### config.mk
export PLATFORM = ihp-sg13g2
export DESIGN_NAME = load_store_unit
export DESIGN_NICKNAME = d
export VERILOG_FILES = /design/src/rtl/load_store_unit.sv
export SDC_FILE = /design/constraint.sdc
export NUM_CORES = 1
export LEC_CHECK = 0
export BUFFER_PORTS_ARGS = -buffer_cell sg13g2_buf_2
export CAP_MARGIN = 20
export CORE_ASPECT_RATIO = 2
export CORE_MARGIN = 18
export CORE_UTILIZATION = 26
export CTS_CLUSTER_SIZE = 7
export DETAILED_ROUTE_END_ITERATION = 7
export GPL_ROUTABILITY_DRIVEN = 0
export PLACE_DENSITY = 0.61
export SKIP_CTS_REPAIR_TIMING = 1
export SYNTH_ARGS = -nofsm -noshare
export SYNTH_HDL_FRONTEND = slang
export SYNTH_SLANG_ARGS = --single-unit
### constraint.sdc
create_clock -name clk -period 3.2 [get_ports clk]
set_input_delay 0.32 -clock clk [delete_from_list [all_inputs] [get_ports clk]]
set_output_delay 0.32 -clock clk [all_outputs]
set_load 0.1 [all_outputs]
### src/rtl/load_store_unit.sv
// ============================================================================
// load_store_unit : single-outstanding load/store initiator for a 64 KiB
//                   byte-addressed data memory with a registered response.
// Revision        : 1.0
// ============================================================================
`default_nettype none

module load_store_unit (
  input  logic        clk,
  input  logic        rst_n,
  input  logic        req_valid,
  output logic        req_ready,
  input  logic        req_we,
  input  logic [2:0]  req_funct3,
  input  logic [63:0] req_addr,
  input  logic [63:0] req_wdata,
  output logic        rsp_valid,
  input  logic        rsp_ready,
  output logic [63:0] rsp_rdata,
  output logic        rsp_fault,
  output logic [7:0]  mem_w_mask,
  output logic [15:0] mem_address,
  output logic [63:0] mem_write_data,
  input  logic [63:0] mem_read_data
);

  localparam int unsigned DW = 64;
  localparam int unsigned AW = 16;

  typedef enum logic [1:0] {
    ST_IDLE   = 2'd0,
    ST_ACCESS = 2'd1,
    ST_RESP   = 2'd2
  } state_t;

  state_t          r_state;
  state_t          w_next;
  logic            r_we;
  logic [2:0]      r_funct3;
  logic [AW-1:0]   r_addr;
  logic [DW-1:0]   r_wdata;
  logic            r_fault;
  logic [DW-1:0]   r_rdata;
  logic            r_rsp_fault;
  logic            w_accept;
  logic            w_req_fault;
  logic [DW-1:0]   w_ext;
  logic [7:0]      w_mask;

  assign req_ready = (r_state == ST_IDLE) || ((r_state == ST_RESP) && rsp_ready);
  assign w_accept  = req_valid && req_ready;
  assign rsp_valid = (r_state == ST_RESP);
  assign rsp_rdata = r_rdata;
  assign rsp_fault = r_rsp_fault;

  assign mem_address    = r_addr;
  assign mem_write_data = r_wdata;
  assign mem_w_mask     = w_mask;

  // Out-of-range address or a funct3 with no encoding for the direction.
  assign w_req_fault = (req_addr[63:AW] != '0) ||
                       (req_we ? req_funct3[2] : (req_funct3 == 3'b111));

  always_comb begin
    w_next = r_state;
    case (r_state)
      ST_IDLE:   if (w_accept) w_next = ST_ACCESS;
      ST_ACCESS: w_next = ST_RESP;
      ST_RESP:   if (rsp_ready) w_next = w_accept ? ST_ACCESS : ST_IDLE;
      default:   w_next = ST_IDLE;
    endcase
  end

  // Mask is purely combinational on state so an async reset kills it at once.
  always_comb begin
    w_mask = 8'h00;
    if ((r_state == ST_ACCESS) && r_we && !r_fault) begin
      case (r_funct3[1:0])
        2'b00:   w_mask = 8'h01;
        2'b01:   w_mask = 8'h03;
        2'b10:   w_mask = 8'h0F;
        default: w_mask = 8'hFF;
      endcase
    end
  end

  always_comb begin
    w_ext = '0;
    case (r_funct3)
      3'b000:  w_ext = {{56{mem_read_data[7]}},  mem_read_data[7:0]};
      3'b001:  w_ext = {{48{mem_read_data[15]}}, mem_read_data[15:0]};
      3'b010:  w_ext = {{32{mem_read_data[31]}}, mem_read_data[31:0]};
      3'b011:  w_ext = mem_read_data;
      3'b100:  w_ext = {56'd0, mem_read_data[7:0]};
      3'b101:  w_ext = {48'd0, mem_read_data[15:0]};
      3'b110:  w_ext = {32'd0, mem_read_data[31:0]};
      default: w_ext = '0;
    endcase
  end

  always_ff @(posedge clk or negedge rst_n) begin
    if (!rst_n) begin
      r_state     <= ST_IDLE;
      r_we        <= 1'b0;
      r_funct3    <= 3'b000;
      r_addr      <= '0;
      r_wdata     <= '0;
      r_fault     <= 1'b0;
      r_rdata     <= '0;
      r_rsp_fault <= 1'b0;
    end else begin
      r_state <= w_next;
      if (w_accept) begin
        r_we     <= req_we;
        r_funct3 <= req_funct3;
        r_addr   <= req_addr[AW-1:0];
        r_wdata  <= req_wdata;
        r_fault  <= w_req_fault;
      end
      // Response registers only move at the end of ACCESS, so they hold in RESP.
      if (r_state == ST_ACCESS) begin
        r_rdata     <= (r_we || r_fault) ? '0 : w_ext;
        r_rsp_fault <= r_fault;
      end
    end
  end

endmodule

`default_nettype wire
==> results.yml, run 1 <==
run:
  maxCapViolations: 0
die:
  tapCellCount: 0
  core-area_um2: 47000
  start_util_pct: 26.2
  rows: 81
  fp.dieW_um: 190
  die_y_um: 344
  dieArea_um2: 65300
  io_pins: 355
cts:
  cts_tree: "done"
  clockRootBuffer: "buf_16"
  clock_path_buffers: 3
  clock_latency_ns: 0.30
  cts_htree_levels: 5
  cts_inserted_buffers: 49
  clkSlewWorstSetupHoldPaths_ns: 0.02
  clock-sinks: 152
routing:
  vias: 5316
  routed_wl_mm: 32.7
  viasPerCell: 5.39
  wl_metal4_um: 444
  dr.pass1.iters: 4
  drt-initial-drc-count: 228
  wl_metal3_mm: 14.7
  wl_per_cell_um: 33.1
  wl_metal2_mm: 17.6
  ant_nets: 0
  drc_errors: 0
worst_setup_path:
  required_ns: 2.88
  worstPathMaxFanout: 8
  arrival_ns: 1.57
  critPathMaxStageDelay_ns: 0.33
  crit_chain: "nand2b_1 > buf_1 > nor3_1 > and3_1 > buf_2"
  cp_slowest_cell: "nor3_1"
  reg2reg_slack_ns: 1.52
  rr_startpoint: "r_state[1]$_DFFE_PN0P_"
  r2r_cells: 8
  crit_path_start: "r_state[0]$_DFFE_PN0P_"
  reg2reg_to: "rsp_rdata[61]$_DFFE_PN0P_"
  crit_path_end_kind: "output port"
  cp-endpoint: "mem_w_mask[6]"
  start_kind: "register"
  critPathKind: "register to output port"
placed_design:
  placed_area_um2: 15300
  hpwl_mm: 27.2
  dpl.cell_count: 929
  post-place-ws_ns: 1.50
  io_buffers: 354
timing:
  max_freq_ghz: 0.529
  setup-tns-final_ns: 0
  rsz0062_at_grt: "no"
  worst_pin_slew_ns: 0.460
  final-max-slew-violation-count: 0
  drv_fanout: 1
  hold_violations: 0
  whs_ns: 0.205
  final.setup.worst_slack_ns: 1.31
  clock-skew-final_ns: 0.0185
  setup_viol: 0
  finalCriticalPeriod_ns: 1.89
  fin_crit_sh_pct: 59.1
  slew-limit-headroom_pct: 81.7
min_path:
  hold_path.class: "primary input to register"
grt:
  first_global_vias: 5977
  grt.total_usage_pct: 6.65
  grt_max_degree: 17
  grt_pass1_wl_mm: 46.9
  antenna_found_initial: 0
  grt_overflow_total: 0
cells_and_area:
  finalInstanceArea_um2: 17600
  area_delta_synth_final_pct: 42.9
  mostFrequentLayoutCell: "buf_2"
  antenna_cells: 0
  layout.nets: 1180
  fillCellCount: 2913
  drive_gt1_share_pct: 44.7
  fin_cells: 986
  final_cell_mix: "357 x buf_2, 152 x dfrbpq_1, 82 x mux2_1"
synthesis:
  ys_seq_area_share_pct: 60.5
  yosysUniqueCellTypes: 29
  synth_cells: 549
  yosys_warnings: 1
  synth_top_area_share_pct: 60.5
  syn-mean-instance-area_um2: 22.4
  synth_flop_cell: "dfrbpq_1"
  yosys_register_bits: 152
  netlist_top_cells_area: "dfrbpq_1 60%, mux2_1 12%, a21o_1 4.1%"
  synthesis.nets: 749
  synth_area_um2: 12300
  yosys.area.top_type: "dfrbpq_1"
pwr:
  power.density_nw_per_um2: 435
  peakVddDrop_mv: 2.91
  p_leak_nw: 1990
status:
  failed_checks: "max-fanout violations"
  status: "finished, violations left"
## worst max-delay path, delay by kind of cell, from the launching register on
family	cells	cell delay [ns]
flops	1	0.20
simple gates	3	0.67
buf+inv	2	0.43
## registers in the layout, indices dropped and copies added, names as in the netlist
register and cells:
r_we 1, mem_address 16, r_fault 1, mem_write_data 64, r_state 2, r_funct3 3
rsp_fault 1, rsp_rdata 64
## cell usage after synthesis, types with 7 or more instances
library cell  count
or2_1            32
mux2_1           82
buf_4            16
and2_1           12
buf_8             7
buf_1            11
dfrbpq_1        152
o21ai_1          27
inv_1            37
a21o_1           40
a21oi_2          31
nand2_1          26
buf_2             7
a21oi_1          28
nor4_1           13
## worst min path at each step
| stage | to | start | slack [ns] | cells after the start |
|---|---|---|---|---|
| 2_1_floorplan | r_we$_DFFE_PN0P_ | r_we$_DFFE_PN0P_ | 0.29 | 2 |
| 3_3_place_gp | rsp_rdata[9]$_DFFE_PN0P_ | rsp_rdata[9]$_DFFE_PN0P_ | 0.27 | 2 |
| 3_5_place_dp | rsp_rdata[15]$_DFFE_PN0P_ | rsp_rdata[15]$_DFFE_PN0P_ | 0.28 | 2 |
| 4_1_cts | mem_write_data[5]$_DFFE_PN0P_ | req_wdata[5] | 0.16 | 2 |
| 5_1_grt | mem_write_data[25]$_DFFE_PN0P_ | req_wdata[25] | 0.12 | 2 |
| 6_report | r_state[1]$_DFFE_PN0P_ | rsp_ready | 0.20 | 2 |
## metal layers
metal   global-route usage, %  vias to the layer above  part of all wire [%]
Metal1                      -                     2876                     -
Metal2                   16.7                     2382                    54
Metal3                   10.6                       58                    45
Metal4                      0                        0                   1.4
Metal5                      0                        -                     0
## kinds of logic after synthesis
family                 count (synthesis)  share of synthesized area, %
muxes                                 84                          12.4
DFF                                  152                          60.5
and+or+nand+nor                      104                          7.68
buffers and inverters                 82                          7.50
AOI/OAI and AO/OA                    127                          11.9
## metrics by stage
step	power (mW)	utilization, %
finish	7.65	37.4
global route	7.88	37.4
CTS	7.72	37.4
detailed placement	4.69	32.6
global placement	4.68	32.6
floorplan	4.33	-
## report_power, final
part | switching, mW | internal, mW | total, mW
clock network | 0.774 | 2.22 | 3.00
registers | 0.0957 | 2.91 | 3.00
logic | 1.23 | 0.422 | 1.65
total | 2.10 | 5.55 | 7.65
## area by class of cell
type                            count  area [um^2]  share of cell area [%]
Inverter                           37          201                    1.15
Sequential cell                   152         7450                    42.3
Clock buffer                       49         2220                    12.6
Timing Repair Buffer              425         3730                    21.2
Multi-Input combinational cell    315         3940                    22.4
Clock inverter                      8         43.5                   0.248
No activity file was read; power rests on OpenSTA's default activity.
==> inputs of run 2 (changes only) <==
--- a/config.mk
+++ b/config.mk
@@ -13,7 +13,7 @@
 export CTS_CLUSTER_SIZE = 7
 export DETAILED_ROUTE_END_ITERATION = 7
 export GPL_ROUTABILITY_DRIVEN = 0
-export PLACE_DENSITY = 0.61
+export PLACE_DENSITY = 0.63
 export SKIP_CTS_REPAIR_TIMING = 1
 export SYNTH_ARGS = -nofsm -noshare
 export SYNTH_HDL_FRONTEND = slang
==> constraint.sdc (replaced) <==
create_clock -name clk -period 1.6 [get_ports clk]
set_input_delay 0.16 -clock clk [delete_from_list [all_inputs] [get_ports clk]]
set_output_delay 0.16 -clock clk [all_outputs]
set_load 0.1 [all_outputs]
==> results.yml, run 2 (synthesized netlist as in run 1, its figures left out) <==
cts:
  clock_path_buffers: 3
  cts_inserted_buffers: 49
  cts_htree_levels: 5
  clock_latency_ns: 0.30
  clockRootBuffer: "buf_16"
  clkSlewWorstSetupHoldPaths_ns: 0.02
  clock-sinks: 152
  cts_tree: "done"
worst_setup_path:
  cp-endpoint: "mem_w_mask[7]"
  start_kind: "register"
  r2r_cells: 6
  arrival_ns: 1.24
  required_ns: 1.44
  worstPathMaxFanout: 4
  crit_path_start: "r_state[1]$_DFFE_PN0P_"
  reg2reg_to: "rsp_rdata[49]$_DFFE_PN0P_"
  rr_startpoint: "r_funct3[0]$_DFFE_PN0P_"
  crit_path_end_kind: "output port"
  reg2reg_slack_ns: 0.36
  critPathKind: "register to output port"
routing:
  drt-initial-drc-count: 176
  viasPerCell: 5.37
  ant_nets: 0
  routed_wl_mm: 33.4
  dr.pass1.iters: 4
  vias: 5418
  drc_errors: 0
  wl_per_cell_um: 33.1
timing:
  finalCriticalPeriod_ns: 1.40
  drv_fanout: 1
  max_freq_ghz: 0.713
  slew-limit-headroom_pct: 84.5
  final-max-slew-violation-count: 0
  worst_pin_slew_ns: 0.389
  rsz0062_at_grt: "no"
  hold_violations: 0
  clock-skew-final_ns: 0.00733
  fin_crit_sh_pct: 87.7
  setup_viol: 0
pwr:
  p_leak_nw: 1970
  swShare_pct: 27.4
  power.density_nw_per_um2: 855
  peakVddDrop_mv: 5.84
  seqPwrFrac_pct: 38.9
  p_sw_mw: 4.22
  p_comb_share_pct: 22.1
  power_mw: 15.4
  p_int_mw: 11.2
  clock_power_share_pct: 39.0
placed_design:
  placed_area_um2: 15600
  hpwl_mm: 27.6
  io_buffers: 354
die:
  die_y_um: 344
  tapCellCount: 0
  rows: 81
  core-area_um2: 47000
  fp.dieW_um: 190
  start_util_pct: 26.2
  io_pins: 355
  dieArea_um2: 65300
status:
  status: "finished, violations left"
  failed_checks: "max-fanout violations"
grt:
  grt_overflow_total: 0
  grt_util_metal2_pct: 17.1
  grt_use_metal3_pct: 10.9
  metal4_usage_pct: 0
  grt.total_usage_pct: 6.83
  grt_max_degree: 17
  first_global_vias: 6026
  grt_pass1_wl_mm: 48.1
  antenna_found_initial: 0
  grt.busiest_layer: "Metal2"
run:
  maxCapViolations: 0
min_path:
  hold_path.class: "primary input to register"
cells_and_area:
  drive_gt1_share_pct: 46.7
  layout.nets: 1203
  area_delta_synth_final_pct: 46.3
  mostFrequentLayoutCell: "buf_2"
  final_cell_mix: "370 x buf_2, 152 x dfrbpq_1, 82 x mux2_1"
  finalInstanceArea_um2: 18000
  antenna_cells: 0
[run 2: cell types whose count changed in the layout (fill, tap and decap cells not counted), moves of 4 or more]
| cell | change |
|---|---|
| dlygate4sd3_1 | +10 |
| buf_4 | +9 |
| buf_1 | -13 |
| buf_8 | +4 |
| buf_2 | +13 |
[run 2: how the worst min path moves through the flow]
stage / from / endpoint / slack, ns / cells past startpoint
2_1_floorplan: rsp_ready / r_state[1]$_DFFE_PN0P_ / 0.24 / 1
3_3_place_gp: rsp_rdata[19]$_DFFE_PN0P_ / rsp_rdata[19]$_DFFE_PN0P_ / 0.27 / 2
3_5_place_dp: rsp_rdata[17]$_DFFE_PN0P_ / rsp_rdata[17]$_DFFE_PN0P_ / 0.28 / 2
4_1_cts: req_wdata[11] / mem_write_data[11]$_DFFE_PN0P_ / 0.005 / 2
5_1_grt: req_wdata[19] / mem_write_data[19]$_DFFE_PN0P_ / 0.0006 / 2
6_report: rsp_ready / r_state[1]$_DFFE_PN0P_ / 0.03 / 2
[run 2: metrics by stage]
| stage | hold slack (ns) | cells | util [%] | TNS [ns] | setup slack [ns] |
|---|---|---|---|---|---|
| 2_1_floorplan | 0.241 | 549 | - | -0.354 | -0.112 |
| 3_3_place_gp | 0.270 | 942 | 33.1 | 0 | 0.342 |
| 3_5_place_dp | 0.277 | 942 | 33.1 | 0 | 0.314 |
| 4_1_cts | 0.00499 | 999 | 37.9 | 0 | 0.0577 |
| 5_1_grt | 0.000611 | 1009 | 38.3 | 0 | 0.0754 |
| 6_report | 0.0304 | 1009 | 38.3 | 0 | 0.197 |
[run 2: area by class of cell]
class / instances / area (um^2)
Multi-Input combinational cell: 315 / 3960
Fill cell: 2887 / 29000
Clock inverter: 8 / 43.5
Timing Repair Buffer: 448 / 4140
Sequential cell: 152 / 7450
Inverter: 37 / 201
Clock buffer: 49 / 2220
[run 2: power by group through the flow]
stage	clock network (mW)	registers [mW]	logic, mW
floorplan	0	7.74	0.913
global route	6.25	6.05	3.55
finish	6.00	6.00	3.40
detailed placement	0	6.03	3.41
CTS	6.08	6.01	3.40
global placement	0	6.04	3.39
[run 2: metal layers]
| metal | vias up | routed length (um) |
|---|---|---|
| Metal1 | 2909 | - |
| Metal2 | 2456 | 17700 |
| Metal3 | 51 | 15300 |
| Metal4 | 2 | 337 |
| Metal5 | - | 3 |
[run 2: worst max-delay path: stages, from the launching register on]
cell,delay [ns]
dfrbpq_1,0.18
nand2b_2,0.16
nor3_2,0.17
and3_2,0.21
buf_2,0.23
